--- src/rtl/cpu_pkg.sv ---
// -----------------------------------------------------------------------------
// cpu_pkg
// Definitions shared by the fetch stage and the main control decoder:
//   - MAINCTL opcode constants (inst[31:26])
//   - fetch state machine encoding
//   - default reset PC
// -----------------------------------------------------------------------------
package cpu_pkg;

  // Opcodes decoded by MAINCTL from inst[31:26].
  localparam logic [5:0] OP_RTYPE = 6'b000000;
  localparam logic [5:0] OP_LW    = 6'b100011;
  localparam logic [5:0] OP_SW    = 6'b101011;
  localparam logic [5:0] OP_BEQ   = 6'b000100;
  localparam logic [5:0] OP_J     = 6'b000010;

  // Default reset vector; must be word aligned.
  localparam logic [31:0] PC_RESET_DEFAULT = 32'h0000_0000;

  // Fetch sequencing: one cycle of boot, then alternate request / hold.
  typedef enum logic [1:0] {
    S_BOOT = 2'd0,
    S_REQ  = 2'd1,
    S_HOLD = 2'd2
  } fetch_state_e;

endpackage

--- src/rtl/inst_fetch_unit_if.sv ---
// -----------------------------------------------------------------------------
// inst_fetch_unit_if
// Instruction-memory read channel (single outstanding word read).
//   imem_req   : read request, held until imem_ack
//   imem_addr  : word-aligned byte address, stable while imem_req=1
//   imem_ack   : imem_rdata is valid this cycle
//   imem_rdata : returned instruction word
// master = fetch unit, slave = instruction memory.
// -----------------------------------------------------------------------------
interface inst_fetch_unit_if;

  logic        imem_req;
  logic [31:0] imem_addr;
  logic        imem_ack;
  logic [31:0] imem_rdata;

  modport master (
    output imem_req,
    output imem_addr,
    input  imem_ack,
    input  imem_rdata
  );

  modport slave (
    input  imem_req,
    input  imem_addr,
    output imem_ack,
    output imem_rdata
  );

endinterface

--- src/rtl/inst_fetch_unit_next_pc_logic.sv ---
// -----------------------------------------------------------------------------
// next_pc_logic
// Purely combinational next-PC selection, shared with future pipelined fetch.
//   pc_plus4 : address of the sequentially following instruction
//   inst     : jump index field inst[25:0]
//   imm_ext  : sign-extended branch offset (in words)
//   Branch, Jump, Zero : decoder / ALU controls
//   next_pc  : selected target (Jump > taken branch > sequential)
// -----------------------------------------------------------------------------
module next_pc_logic (
  input  logic [31:0] pc_plus4,
  input  logic [25:0] inst,
  input  logic [31:0] imm_ext,
  input  logic        Branch,
  input  logic        Jump,
  input  logic        Zero,
  output logic [31:0] next_pc
);

  // NOTE: the default assignment at the top of a combinational block is what
  // keeps it latch-free; every path then leaves next_pc driven.
  always_comb begin
    next_pc = pc_plus4;
    if (Jump) begin
      // Jump stays within the current 256 MB region.
      next_pc = {pc_plus4[31:28], inst, 2'b00};
    end else if (Branch && Zero) begin
      // Word offset relative to pc+4; 32-bit wrap is intentional.
      next_pc = pc_plus4 + (imm_ext << 2);
    end
  end

endmodule

--- src/rtl/inst_fetch_unit.sv ---
// -----------------------------------------------------------------------------
// inst_fetch_unit
// Instruction fetch stage feeding MAINCTL and the datapath.
// Holds the PC, reads one word at a time from instruction memory, presents it
// as inst/inst_valid and advances the PC when the datapath commits it.
//   clk, rst_n   : clock, asynchronous active-low reset
//   imem         : instruction-memory read channel (master side)
//   inst         : latched instruction (inst[31:26] -> MAINCTL)
//   inst_valid   : inst holds a fetched, not yet committed instruction
//   inst_ready   : datapath commits inst this cycle
//   pc, pc_plus4 : address of inst and its sequential successor
//   Branch, Jump, Zero, imm_ext : next-PC controls, used only on commit
//   inst_count   : retired-instruction counter (wraps)
// -----------------------------------------------------------------------------
module inst_fetch_unit
  import cpu_pkg::*;
#(
  parameter logic [31:0] PC_RESET = PC_RESET_DEFAULT,
  parameter int unsigned CNT_W    = 16
) (
  input  logic               clk,
  input  logic               rst_n,
  inst_fetch_unit_if.master  imem,
  output logic [31:0]        inst,
  output logic               inst_valid,
  input  logic               inst_ready,
  output logic [31:0]        pc,
  output logic [31:0]        pc_plus4,
  input  logic               Branch,
  input  logic               Jump,
  input  logic               Zero,
  input  logic [31:0]        imm_ext,
  output logic [CNT_W-1:0]   inst_count
);

  // Low address bits are forced to zero so the reset vector is always aligned.
  localparam logic [31:0] PC_RESET_ALIGNED = {PC_RESET[31:2], 2'b00};

  fetch_state_e state_q, state_d;
  logic         load_inst;
  logic         retire;
  logic [31:0]  next_pc;

  // NOTE: sequential state is updated with non-blocking assignments so every
  // register samples pre-edge values regardless of process ordering.
  always_ff @(posedge clk or negedge rst_n) begin
    if (!rst_n) state_q <= S_BOOT;
    else        state_q <= state_d;
  end

  // imem_ack is only honoured in S_REQ, and Branch/Jump/Zero only matter via
  // retire, so stray inputs in other states have no effect.
  always_comb begin
    state_d   = state_q;
    load_inst = 1'b0;
    retire    = 1'b0;
    unique case (state_q)
      S_BOOT: state_d = S_REQ;
      S_REQ: begin
        if (imem.imem_ack) begin
          load_inst = 1'b1;
          state_d   = S_HOLD;
        end
      end
      S_HOLD: begin
        if (inst_ready) begin
          retire  = 1'b1;
          state_d = S_REQ;
        end
      end
      default: state_d = S_BOOT;
    endcase
  end

  // Request and valid decode straight from the state register, so reset
  // removes imem_req asynchronously.
  assign imem.imem_req  = (state_q == S_REQ);
  assign imem.imem_addr = pc;
  assign inst_valid     = (state_q == S_HOLD);
  assign pc_plus4       = pc + 32'd4;

  next_pc_logic u_next_pc (
    .pc_plus4 (pc_plus4),
    .inst     (inst[25:0]),
    .imm_ext  (imm_ext),
    .Branch   (Branch),
    .Jump     (Jump),
    .Zero     (Zero),
    .next_pc  (next_pc)
  );

  always_ff @(posedge clk or negedge rst_n) begin
    if (!rst_n) begin
      pc         <= PC_RESET_ALIGNED;
      inst       <= 32'h0;
      inst_count <= '0;
    end else begin
      if (load_inst) inst <= imem.imem_rdata;
      if (retire) begin
        pc         <= next_pc;
        inst_count <= inst_count + CNT_W'(1);
      end
    end
  end

endmodule

--- src/flat_wrapper.sv ---
// flat-port wrapper written by rule: the top's interface ports become plain ports
module inst_fetch_unit_flat import cpu_pkg::*;
#(
  parameter logic [31:0] PC_RESET = PC_RESET_DEFAULT,
  parameter int unsigned CNT_W    = 16
)
  (clk, rst_n, inst, inst_valid, inst_ready, pc, pc_plus4, Branch, Jump, Zero, imm_ext, inst_count, imem_imem_req, imem_imem_addr, imem_imem_ack, imem_imem_rdata);
  inst_fetch_unit_if imem_i ();
  input  logic clk;
  input  logic rst_n;
  output logic [31:0] inst;
  output logic inst_valid;
  input  logic inst_ready;
  output logic [31:0] pc;
  output logic [31:0] pc_plus4;
  input  logic Branch;
  input  logic Jump;
  input  logic Zero;
  input  logic [31:0] imm_ext;
  output logic [CNT_W-1:0] inst_count;
  output wire logic [$bits(imem_i.imem_req)-1:0] imem_imem_req;
  output wire logic [$bits(imem_i.imem_addr)-1:0] imem_imem_addr;
  input wire logic [$bits(imem_i.imem_ack)-1:0] imem_imem_ack;
  input wire logic [$bits(imem_i.imem_rdata)-1:0] imem_imem_rdata;
  assign imem_imem_req = imem_i.imem_req;
  assign imem_imem_addr = imem_i.imem_addr;
  assign imem_i.imem_ack = imem_imem_ack;
  assign imem_i.imem_rdata = imem_imem_rdata;
  inst_fetch_unit #(.PC_RESET(PC_RESET), .CNT_W(CNT_W)) u_core (.clk(clk), .rst_n(rst_n), .imem(imem_i), .inst(inst), .inst_valid(inst_valid), .inst_ready(inst_ready), .pc(pc), .pc_plus4(pc_plus4), .Branch(Branch), .Jump(Jump), .Zero(Zero), .imm_ext(imm_ext), .inst_count(inst_count));
endmodule
--- config.mk ---
export PLATFORM = asap7
export DESIGN_NAME = inst_fetch_unit_flat
export DESIGN_NICKNAME = d
export VERILOG_FILES = /design/src/rtl/cpu_pkg.sv /design/src/rtl/inst_fetch_unit_if.sv /design/src/rtl/inst_fetch_unit_next_pc_logic.sv /design/src/rtl/inst_fetch_unit.sv /design/src/flat_wrapper.sv
export SDC_FILE = /design/constraint.sdc
export NUM_CORES = 1
export LEC_CHECK = 0
export ABC_AREA = 0
export BUFFER_PORTS_ARGS = -buffer_cell BUFx2_ASAP7_75t_R
export CAP_MARGIN = 20
export CORE_AREA = 1 1 21.3 16.5
export CORNER = WC
export DETAILED_ROUTE_END_ITERATION = 8
export DIE_AREA = 0 0 22.3 17.5
export SETUP_SLACK_MARGIN = 5.0
export SYNTH_ARGS = -nofsm -noshare
export SYNTH_HDL_FRONTEND = slang
export SYNTH_HIERARCHICAL = 1
export SYNTH_MINIMUM_KEEP_SIZE = 0
export SYNTH_SLANG_ARGS = --single-unit
--- constraint.sdc ---
# times in ps, capacitances in fF
create_clock -name clk -period 850 [get_ports clk]
set_input_delay 42.5 -clock clk [delete_from_list [all_inputs] [get_ports clk]]
set_output_delay 42.5 -clock clk [all_outputs]
set_load 3 [all_outputs]
Word level (Yosys, flattened, before mapping)
Index checks and enable logic that the tools add are counted.

storage, ports and cells
  register bits after elaboration = 82
  bits of input ports = 71
  word-level logic and storage cells = 23

cells by class
  equal/unequal tests = 4
  reductions and logical operators = 3
  mux-type cells = 9
  $add $sub $neg = 3

operator list
  operator                                                                count
  32-bit two-way mux                                                      2
  32-bit by 3-bit adder with 32-bit output (second input constant)        1
  32-bit adder                                                            1
  16-bit by 1-bit adder with 16-bit output (second input constant)        1
  2-bit case mux with 3 select lines                                      1
  1-bit two-way mux                                                       4
  2-bit two-way mux                                                       2
  2-bit by 1-bit != test with 1-bit output (second input constant)        2
  2-bit by 1-bit equality test with 1-bit output (second input constant)  1
  2-bit equality test (second input constant)                             1
  2-bit zero test                                                         1
  2-bit AND reduction                                                     1
  1-bit logical AND                                                       1

Logic depth before layout (Yosys ltp)
Gate-level depths: netlist (run 1).

  depth in word-level cells = 4
  mapped depth = 15

Modules after synthesis
Netlist (run 1), hierarchy kept.

by module, submodules not included
  module           area an instance (um^2)  sequential area each (um^2)  cells each  instances
  inst_fetch_unit  63.365                   31.085                       461         1
  next_pc_logic    49.237                   0.000                        462         1

Worst setup path before layout (run 1)
Ideal clock, no wire load.

  kind = register to register
  start point = register u_core.pc[2], in the netlist u_core/imem.imem_addr[2]
  end point = register u_core.pc[27], in the netlist u_core/imem.imem_addr[27]
  slack = -117.1 ps
  data required time = 815.2 ps
  path buffers = 2
  arrival time = 932.3 ps
  stages on the path, launching flop included = 16
  path through = DFFASRHQNx1 OR5x2 OR5x2 BUFx6f OR4x1 XNOR2x1 BUFx3 XOR2x2 AND4x1 AND3x1 AO21x1 OA211x2 OR3x1 AND5x1 AO211x2 AO21x1

between the ends
  word-level cells in the longest chain between the ends = 4

RTL lines
  what                                      line                                 text
  from (decl)                               inst_fetch_unit.sv:27                output logic [31:0] pc,
  from (signal assigned)                    inst_fetch_unit.sv:100               pc <= next_pc;
  32-bit by 3-bit adder with 32-bit output  inst_fetch_unit.sv:80                assign pc_plus4 = pc + 32'd4;
  net pc_plus4[14]                          flat_wrapper.sv:15                   output logic [31:0] pc_plus4;
  32-bit adder                              inst_fetch_unit_next_pc_logic.sv:29  next_pc = pc_plus4 + (imm_ext << 2);
  32-bit two-way mux                        inst_fetch_unit_next_pc_logic.sv:27  end else if (Branch && Zero) begin
  32-bit two-way mux                        inst_fetch_unit_next_pc_logic.sv:24  if (Jump) begin
  net u_core.next_pc[27]                    inst_fetch_unit.sv:42                logic [31:0] next_pc;

The timed path passes the listed nets, and every way through them passes these cells.
A chain may end at the register's enable or synchronous reset.

Worst setup path after layout (run 1)
  start point = register u_core.pc[4], in the netlist u_core/imem.imem_addr[4]
  end point = register u_core.pc[27], in the netlist u_core/imem.imem_addr[27]

between the ends
  word-level cells in the longest chain between the ends = 4

RTL lines
  what                                        line
  32-bit by 3-bit adder with 32-bit output *  inst_fetch_unit.sv:80
  32-bit adder                                inst_fetch_unit_next_pc_logic.sv:29
  32-bit two-way mux *                        inst_fetch_unit_next_pc_logic.sv:27
  32-bit two-way mux *                        inst_fetch_unit_next_pc_logic.sv:24
  net u_core.next_pc[27]                      inst_fetch_unit.sv:42

The timed path passes the listed nets; every way through them passes the cells marked *.

==> out/qor.csv, run 1 <==
stage,metric,value,unit
run_status,status,finished with violations,
run_status,failing checks,negative setup slack,
clock_tree,clock latency on the worst-skew pair,98,ps
floorplan,chip height,17.5,µm
routing,DR vias,9637,
clock_tree,htree depth,3,
cells_and_area,ANT cells,0,
logic_synthesis,sequential-to-total area share from yosys stat,27.6,%
critical_path,CP max FO,6,
clock_tree,CTS tree,built,
logic_synthesis,synthesized cell area,113,µm²
placed_design,gpl congestion,0.563,
global_route,largest net degree at the start of global routing,64,
clock_tree,CTS Sinks,82,
timing,fmax,1.15,GHz
power,Pwr Density,6380,nW/µm²
logic_synthesis,post-synthesis cell count,923,
timing,Final Skew,7.71,ps
power,Flop pwr share,19.6,%
clock_tree,CTS root buffer,BUFx4,
floorplan,Starting Density,36.1,%
routing,routed len/inst,2.13,µm
routing,TritonRoute pass-1 iters,4,
power,Net Switching,420,µW
power,Logic pwr share,74.2,%
flow_run,Max-cap violations,0,
global_route,global-route wire length before repair,4540,µm
power,VDD IR max,1.60,mV
floorplan,CORE AREA,312,µm²
routing,Post-Route WL,3030,µm
routing,M3 wire len,1210,µm
critical_path,Worst Setup SP,u_core/imem.imem_addr[4]$_DFFE_PN0P_,
global_route,gr ovfl total,0,
timing,Final period util,103,%
floorplan,row cnt,57,
cells_and_area,Syn-to-layout area delta,27.0,%
cells_and_area,Fillers,1692,
global_route,vias in the first global route,8699,
power,Clock power frac,6.2,%
timing,TNS Setup,-113,ps
logic_synthesis,"FFs w/ async S/R, synth",100,%
placed_design,post-placement cell count,1330,
routing,Vias per Instance,6.77,
critical_path,r2r startpoint,u_core/imem.imem_addr[4]$_DFFE_PN0P_,
critical_path,endpoint class of the critical path,flip-flop,
floorplan,die width,22.3,µm
routing,First DRT Iteration DRCs,203,
timing,"Slew Viols, Final",0,
critical_path,WP data required,921,ps
cells_and_area,nets,1377,
routing,M4 wire length,305,µm
logic_synthesis,syn avg cell area,0.122,µm²
critical_path,Worst R2R Setup Slack,-22,ps
critical_path,Crit path arrival time,943,ps
clock_tree,Worst-path clk slew,45,ps
routing,DRC Markers,0,
placed_design,HPWL after detailed placement,2350,µm
power,Static Leak,1.46,µW
power,Net Sw Frac,46.0,%
min_path,Hold WC Path Type,in -> async,
global_route,All-Layer GR Usage,9.19,%
critical_path,CP startpoint kind,flip-flop,
cells_and_area,final non-filler cell total,1424,
cells_and_area,share of layout cells above drive strength 1,49.4,%
timing,Slew @ Worst Pin,244,ps
logic_synthesis,"FF+latch count, synth",82,
logic_synthesis,Yosys cell types,44,
critical_path,kind of critical path,reg -> reg,
routing,post-route ant nets,0,
logic_synthesis,warnings from Yosys,34,
clock_tree,Longest Clk Path Bufs,2,
power,Internal,491,µW
timing,Worst slew margin,23.7,%
floorplan,die area,390,µm²
timing,Setup Viol. Count Final,10,
timing,final hold viol count,0,
floorplan,Boundary Pins,217,
timing,final setup margin,-22.0,ps
timing,RSZ-0062 raised after global routing,true,
clock_tree,Num CTS Buffers,9,
cells_and_area,final core utilization,45.9,%
routing,wl on M2,1390,µm
timing,final period demand of the worst path,872,ps
placed_design,port bufs,214,
logic_synthesis,dominant synthesized flop cell,DFFASRHQNx1,
final timing paths:
kind / cells past startpoint / endpoint
worst min-delay path: 2 / u_core/inst_count[14]$_DFFE_PN0P_
worst max-delay path: 14 / u_core/imem.imem_addr[27]$_DFFE_PN0P_
worst max register to register: 14 / u_core/imem.imem_addr[27]$_DFFE_PN0P_
worst min register to register: 2 / u_core/inst[7]$_DFFE_PN0P_
min in group clk: 3 / u_core/inst[7]$_DFFE_PN0P_
max in group asynchronous: 3 / u_core/inst[23]$_DFFE_PN0P_
kinds of logic after synthesis:
kind of cell               Yosys count  synth area share [%]
buffers and inverters              188                  9.43
adders and majority gates           28                  3.33
DFF                                 82                  27.6
xor gates and xnor gates            86                  12.3
AOI/OAI and AO/OA                  197                  19.4
other                                1                0.0388
and+or+nand+nor                    341                  27.9
critical path: stages, from the launching register on:
cell and delay (ps):
DFFASRHQNx1 101, OR5x2 90, OR5x2 90, BUFx6f 40, OR4x1 65, XNOR2x1 51, XOR2x2 63, AND4x1 49
AND3x1 46, AO21x1 36, OA211x2 54, OR3x1 37, AND5x1 58, AO211x2 36, AO21x1 26
per-layer routing:
metal / global-route usage, % / up-vias / part of all wire (%)
M6: 0 / 0 / 0
M5: 2.64 / 0 / 4.2
M7: 0 / - / 0
M1: - / 3713 / -
M2: 23.6 / 5256 / 46
M3: 15.3 / 544 / 40
M4: 3.90 / 124 / 10
power groups by stage:
stage / clock [µW] / combinational [µW] / sequential, µW
3_3_place_gp: 0 / 662 / 180
3_5_place_dp: 0 / 664 / 180
2_1_floorplan: 0 / 508 / 183
5_1_grt: 60.6 / 708 / 181
4_1_cts: 58.1 / 673 / 178
6_report: 56.5 / 677 / 178
cell usage after synthesis, types with 3 or more instances:
cell type | number | area, µm²
BUFx6f | 3 | 0.437
NAND2x1 | 35 | 3.06
OR2x2 | 20 | 1.75
AO22x1 | 3 | 0.394
MAJx2 | 27 | 3.54
OR4x1 | 17 | 1.74
AO31x2 | 7 | 1.63
AND2x2 | 88 | 7.70
OR3x1 | 41 | 3.59
AND5x1 | 5 | 0.583
AND3x1 | 29 | 2.54
AO21x1 | 110 | 9.62
AND4x1 | 11 | 1.12
OAI21x1 | 15 | 1.75
DFFASRHQNx1 | 82 | 31.1
OA21x2 | 14 | 1.43
NOR3x1 | 7 | 1.12
OA211x2 | 16 | 1.87
AO221x1 | 8 | 1.17
XNOR2x2 | 42 | 6.74
AOI21x1 | 8 | 0.933
XNOR2x1 | 7 | 1.22
AOI211x1 | 4 | 0.700
XOR2x2 | 37 | 5.93
OR5x2 | 3 | 0.394
NOR2x1 | 76 | 6.65
INVx1 | 116 | 5.07
BUFx2 | 66 | 4.81
OR5x1 | 4 | 0.467
NAND3x1 | 3 | 0.481
AO211x2 | 4 | 0.933
flip-flops by register name, summed over array words and instances, names as in the netlist:
name / count
u_core/inst_count: 16
u_core/state_q: 2
u_core/inst: 32
u_core/imem.imem_addr: 32
placed cells by master, fill, tap and decap left out, types with 3 or more instances in the layout:
cell type      n
AND2x2        86
AND3x1        27
AND4x1        11
AND5x1         5
AO211x2        4
AO21x1       110
AO221x1        8
AO22x1         3
AO31x2         7
AOI211x1       4
AOI21x1        8
BUFx2        342
BUFx3         17
BUFx4         10
DFFASRHQNx1   82
INVx1        114
MAJx2         27
NAND2x1       35
NAND3x1        3
NOR2x1        76
NOR3x1         7
OA211x2       16
OA21x2        14
OAI21x1       15
OR2x2         20
OR3x1         41
OR4x1         17
OR5x1          4
OR5x2          3
TIEHIx1       82
XNOR2x1        7
XNOR2x2       42
XOR2x2        37
timing repair:
item                                    CTS  global route
gates resized for setup                   6            10
hold buffers                             68             0
endpoints found under the hold margin    91             0
pin swaps                                13             7
endpoints found under the setup margin   13            18
setup buffers                             4             5
gates cloned                              1             0
area by class of cell:
cell class | count | area (µm²) | area share [%]
multi-input combinational | 652 | 71.0 | 49.7
clock inverter | 6 | 1.01 | 0.704
timing repair buffer | 362 | 26.9 | 18.8
tie | 82 | 3.59 | 2.51
inverter | 116 | 5.10 | 3.57
clock buffer | 10 | 0.991 | 0.694
sequential | 82 | 31.1 | 21.7
tap | 114 | 3.32 | 2.33
per-stage QoR:
step / instance area, µm² / hold WS, ps / setup slack (ps) / total power [µW]
after detailed placement: 135 / 79.0 / -19.7 / 845
after floorplan: 116 / 14.3 / -103 / 691
after CTS: 142 / 2.77 / -28.4 / 910
final: 143 / 6.29 / -22.0 / 912
after global routing: 143 / 2.68 / -48.8 / 950
after global placement: 135 / 78.5 / -16.8 / 842
Note: power is estimated with default switching activity, not from simulation.
==> run 2: changes to the inputs <==
==> constraint.sdc (replaced) <==
# times in ps, capacitances in fF
create_clock -name clk -period 1130 [get_ports clk]
set_input_delay 56.5 -clock clk [delete_from_list [all_inputs] [get_ports clk]]
set_output_delay 56.5 -clock clk [all_outputs]
set_load 3 [all_outputs]
==> out/qor.csv, run 2 (synthesized netlist as in run 1, its figures left out) <==
stage,metric,value,unit
global_route,GRT busiest layer,M2,
floorplan,Boundary Pins,217,
power,Internal,347,µW
critical_path,kind of critical path,reg -> reg,
timing,fmax,1.02,GHz
routing,routed len/inst,2.15,µm
power,Flop pwr share,21.3,%
power,Net Switching,308,µW
routing,Post-Route WL,2880,µm
power,Clock power frac,7.2,%
global_route,largest net degree at the start of global routing,68,
cells_and_area,share of layout cells above drive strength 1,45.6,%
placed_design,port bufs,214,
routing,DR vias,9213,
timing,RSZ-0062 raised after global routing,false,
placed_design,post-placement cell count,1266,
critical_path,CP max FO,21,
placed_design,HPWL after detailed placement,2220,µm
placed_design,DP Worst Slack,150,ps
clock_tree,post-cts resize count,0,
clock_tree,Post-CTS Setup Inserts,0,
routing,post-route ant nets,0,
clock_tree,Num CTS Buffers,9,
cells_and_area,"most common cell after layout, fill and taps aside",BUFx2,
global_route,M3 global-route usage,15.1,%
cells_and_area,ANT cells,0,
critical_path,WP data required,1200,ps
floorplan,die area,390,µm²
floorplan,Starting Density,36.1,%
routing,Vias per Instance,6.89,
global_route,All-Layer GR Usage,8.71,%
timing,Final Skew,10.8,ps
cells_and_area,nets,1291,
cells_and_area,"commonest cells after routing, fill and taps aside","BUFx2 (273), INVx1 (115), AO21x1 (110)",
critical_path,CP startpoint kind,flip-flop,
global_route,global-route wire length before repair,4300,µm
power,Pwr Density,4810,nW/µm²
timing,final hold viol count,0,
clock_tree,clock latency on the worst-skew pair,102,ps
power,VDD IR max,1.26,mV
power,Logic pwr share,71.6,%
run_status,status,"finished, final reports clean",
clock_tree,CTS tree,built,
timing,Worst slew margin,15.6,%
global_route,GRT M2 Usage,21.6,%
power,Static Leak,1.35,µW
critical_path,Crit path arrival time,1055,ps
floorplan,CORE AREA,312,µm²
critical_path,endpoint class of the critical path,flip-flop,
timing,TNS Setup,0,ps
timing,Setup Viol. Count Final,0,
placed_design,gpl congestion,0.552,
clock_tree,CTS Sinks,82,
clock_tree,CTS root buffer,BUFx4,
global_route,gr ovfl total,0,
clock_tree,Worst-path clk slew,48,ps
timing,Final period util,87.1,%
clock_tree,Longest Clk Path Bufs,2,
placed_design,Placement Cell Area,130,µm²
floorplan,row cnt,57,
timing,final setup margin,145,ps
timing,Slew @ Worst Pin,270,ps
routing,TritonRoute pass-1 iters,4,
floorplan,chip height,17.5,µm
routing,First DRT Iteration DRCs,201,
min_path,Hold WC Path Type,in -> async,
cells_and_area,final non-filler cell total,1338,
routing,DRC Markers,0,
cells_and_area,fin area,137,µm²
global_route,GR Layer Usage M4,3.47,%
power,Net Sw Frac,46.9,%
floorplan,die width,22.3,µm
clock_tree,htree depth,3,
global_route,vias in the first global route,8288,
cells_and_area,Syn-to-layout area delta,21.3,%
timing,"Slew Viols, Final",0,
flow_run,Max-cap violations,0,
timing,final period demand of the worst path,985,ps
## run 2: cell types whose count changed in the layout (fill, tap and decap cells not counted), moves of 2 or more
cell / delta
BUFx2: -69
AND3x2: -2
BUFx3: -17
AND3x1: +2
AND2x4: -2
CKINVDCx6p67: +2
BUFx6f: -2
AND2x2: +2
## run 2: final cells by class
cell class	count	area (µm²)
Fill cell	1670	175
Multi-Input combinational cell	652	70.9
Sequential cell	82	31.1
Timing Repair Buffer	276	20.2
Inverter	116	5.09
Tie cell	82	3.59
Tap cell	114	3.32
Clock inverter	6	1.31
Clock buffer	10	1.12
## run 2: what timing repair did
action / 4_1_cts / 5_1_grt
endpoints found under the hold margin: 55 / 15
endpoints found under the setup margin: 0 / 0
hold buffers: 41 / 15
## run 2: final timing paths
check	startpoint	end	slack (ps)	cells past startpoint
max	u_core/imem.imem_addr[3]$_DFFE_PN0P_	u_core/imem.imem_addr[27]$_DFFE_PN0P_	145	13
min	rst_n	u_core/state_q[1]$_DFFE_PN0P_	5	2
max reg2reg	u_core/imem.imem_addr[3]$_DFFE_PN0P_	u_core/imem.imem_addr[27]$_DFFE_PN0P_	145	13
min reg2reg	u_core/inst_count[2]$_DFFE_PN0P_	u_core/inst_count[2]$_DFFE_PN0P_	110	3
max in group asynchronous	rst_n	u_core/inst_count[13]$_DFFE_PN0P_	926	3
min in group clk	imem_imem_rdata[6]	u_core/inst[6]$_DFFE_PN0P_	8	3
## run 2: worst max-delay path, stage by stage, from the launching register on
cell and delay [ps]:
DFFASRHQNx1 127, OR5x2 103, OR5x2 146, OR4x1 80
XNOR2x1 63, XOR2x2 69, AND4x1 52, AND3x1 46
AO21x1 36, OA211x2 57, OR3x1 39, AND5x1 63
AO211x2 38, AO21x1 26
## run 2: power by group through the flow
stage	registers [µW]	clock network, µW	logic [µW]
floorplan	138	0	382
global placement	141	0	467
detailed placement	141	0	468
CTS	140	48.0	472
global route	142	50.3	492
finish	140	47.1	470
## run 2: per-layer routing
layer	share of wire, %	wire [µm]	vias up
M5	4.6	133	0
M3	42	1200	502
M6	0	0	0
M1	-	-	3542
M7	0	0	-
M4	9.1	261	133
M2	45	1280	5036
## run 2: stage by stage
| stage | total power (µW) | hold slack, ps | util (%) |
|---|---|---|---|
| 2_1_floorplan | 520 | 28.3 | - |
| 3_3_place_gp | 608 | 92.6 | 41.7 |
| 3_5_place_dp | 610 | 93.1 | 41.7 |
| 4_1_cts | 659 | 0.274 | 43.5 |
| 5_1_grt | 685 | -0.0335 | 43.8 |
| 6_report | 657 | 4.65 | 43.8 |
==> run 3: changes to the inputs <==
--- a/config.mk
+++ b/config.mk
@@ -10,6 +10,7 @@
 export CAP_MARGIN = 20
 export CORE_AREA = 1 1 21.3 16.5
 export CORNER = WC
+export CTS_BUF_LIST = BUFx8_ASAP7_75t_R
 export DETAILED_ROUTE_END_ITERATION = 8
 export DIE_AREA = 0 0 22.3 17.5
 export SETUP_SLACK_MARGIN = 5.0
==> out/qor.csv, run 3 (synthesized netlist as in run 1, its figures left out) <==
stage,metric,value,unit
floorplan,Starting Density,36.1,%
critical_path,r2r startpoint,u_core/imem.imem_addr[3]$_DFFE_PN0P_,
cells_and_area,register area,31.1,µm²
power,post-layout power,663,µW
timing,final hold viol count,0,
critical_path,"CP delay by family, top",simple AND/OR/NAND/NOR gates,
clock_tree,CTS Sinks,82,
placed_design,gpl congestion,0.552,
clock_tree,Num CTS Buffers,9,
timing,fmax,1.02,GHz
cells_and_area,nets,1251,
critical_path,"Largest stage delay, worst path",146,ps
timing,Worst slew margin,14.2,%
run_status,status,"finished, final reports clean",
global_route,global-route wire length before repair,4260,µm
routing,Vias per Instance,6.93,
timing,WHS,4.50,ps
timing,Setup Viol. Count Final,0,
clock_tree,CTS root buffer,BUFx8,
critical_path,CP startpoint kind,flip-flop,
placed_design,port bufs,214,
critical_path,WP data required,1180,ps
clock_tree,Worst-path clk slew,28,ps
routing,First DRT Iteration DRCs,211,
power,VDD IR max,1.28,mV
min_path,WHS Path Cells,2,
floorplan,chip height,17.5,µm
critical_path,Crit path arrival time,1030,ps
routing,DR vias,9000,
clock_tree,CTS tree,built,
timing,RSZ-0062 raised after global routing,false,
power,Pwr Density,4940,nW/µm²
clock_tree,htree depth,3,
timing,final period demand of the worst path,980,ps
flow_run,Max-cap violations,0,
routing,Post-Route WL,2850,µm
timing,"Slew Viols, Final",0,
critical_path,Worst path depth,13,
timing,TNS Setup,0,ps
timing,Final period util,86.7,%
critical_path,CP max FO,21,
critical_path,endpoint class of the critical path,flip-flop,
floorplan,die area,390,µm²
critical_path,critical path endpoint,u_core/imem.imem_addr[27]$_DFFE_PN0P_,
global_route,vias in the first global route,8085,
cells_and_area,final core utilization,43.1,%
min_path,Hold WC Path Type,in -> reg,
critical_path,kind of critical path,reg -> reg,
global_route,gr ovfl total,0,
cells_and_area,share of layout cells above drive strength 1,43.8,%
critical_path,CP cell instances,OR5x2 -> OR5x2 -> OR4x1 -> XNOR2x1 -> XOR2x2 -> AND4x1 -> AND3x1 -> AO21x1 -> OA211x2 -> OR3x1 -> AND5x1 -> AO211x2 -> AO21x1,
routing,routed len/inst,2.19,µm
floorplan,row cnt,57,
floorplan,Boundary Pins,217,
cells_and_area,"commonest cells after routing, fill and taps aside","BUFx2 (233), INVx1 (115), AO21x1 (110)",
critical_path,Crit-path slowest cell,OR5x2,
critical_path,Worst Setup SP,u_core/imem.imem_addr[3]$_DFFE_PN0P_,
routing,TritonRoute pass-1 iters,4,
clock_tree,clock latency on the worst-skew pair,82,ps
critical_path,Worst R2R Setup Slack,150,ps
floorplan,die width,22.3,µm
critical_path,Reg-to-Reg End,u_core/imem.imem_addr[27]$_DFFE_PN0P_,
timing,Slew @ Worst Pin,275,ps
cells_and_area,"most common cell after layout, fill and taps aside",BUFx2,
floorplan,CORE AREA,312,µm²
clock_tree,Post-CTS Setup Inserts,0,
cells_and_area,Syn-to-layout area delta,19.2,%
power,Static Leak,1.32,µW
global_route,All-Layer GR Usage,8.65,%
placed_design,HPWL after detailed placement,2220,µm
global_route,largest net degree at the start of global routing,68,
routing,post-route ant nets,0,
routing,DRC Markers,0,
cells_and_area,ANT cells,0,
critical_path,reg2reg path depth,13,
critical_path,worst path buffer plus inverter count,0,
timing,Final Skew,7.24,ps
clock_tree,Longest Clk Path Bufs,2,
cells_and_area,Fillers,1677,
cells_and_area,area occupied by multi-input gates,70.9,µm²
==> run 3: cell types whose count changed in the layout (fill, tap and decap cells not counted), sizes merged <==
cell and delta:
INV +1, BUF -41
==> run 3: where the power goes <==
part           total, µW  internal (µW)  switching (µW)
registers            140            109            31.2
clock network       55.1           24.6            30.4
logic                468            220             246
==> run 3: metrics by stage <==
stage,cell area (µm²),instances,worst slack [ps]
6_report,134,1298,150
5_1_grt,134,1298,121
4_1_cts,134,1291,144
3_5_place_dp,130,1266,150
3_3_place_gp,130,1266,159
2_1_floorplan,116,1004,163
==> run 3: how the worst min path moves through the flow <==
stage                                            to                start  slack [ps]
6_report                 u_core/inst[9]$_DFFE_PN0P_   imem_imem_rdata[9]           4
5_1_grt                 u_core/inst[19]$_DFFE_PN0P_  imem_imem_rdata[19]         0.2
4_1_cts                 u_core/inst[30]$_DFFE_PN0P_  imem_imem_rdata[30]         0.3
3_5_place_dp             u_core/inst[1]$_DFFE_PN0P_   imem_imem_rdata[1]          93
3_3_place_gp             u_core/inst[1]$_DFFE_PN0P_   imem_imem_rdata[1]          93
2_1_floorplan  u_core/imem.imem_addr[0]$_DFFE_PN0P_                rst_n          28
==> run 3: repair_timing <==
action	in CTS	in global routing
resized for setup	0	0
setup endpoints to repair	0	0
hold buffers	9	7
hold endpoints to repair	9	7
==> run 3: worst reg2reg max path, stage delays in order, from the launching register on <==
cell         delay, ps
DFFASRHQNx1        122
OR5x2              103
OR5x2              146
OR4x1               88
XNOR2x1             64
XOR2x2              70
AND4x1              52
AND3x1              46
AO21x1              36
OA211x2             57
OR3x1               40
AND5x1              63
AO211x2             38
AO21x1              26
==> run 3: layer usage <==
metal  track usage, %  wire length, µm  vias to the layer above
M7                  0                0                        -
M6                  0                0                        0
M5               2.86              144                        0
M4               3.70              275                      132
M3               14.7             1160                      475
M2               21.6             1270                     4930
M1                  -                -                     3463
==> run 3: area by class of cell <==
type | instances | share of cell area [%]
Clock buffer | 9 | 1.17
Timing Repair Buffer | 236 | 12.9
Tie cell | 82 | 2.67
Sequential cell | 82 | 23.2
Multi-Input combinational cell | 652 | 52.8
Clock inverter | 7 | 1.02
Tap cell | 114 | 2.48
Inverter | 116 | 3.79
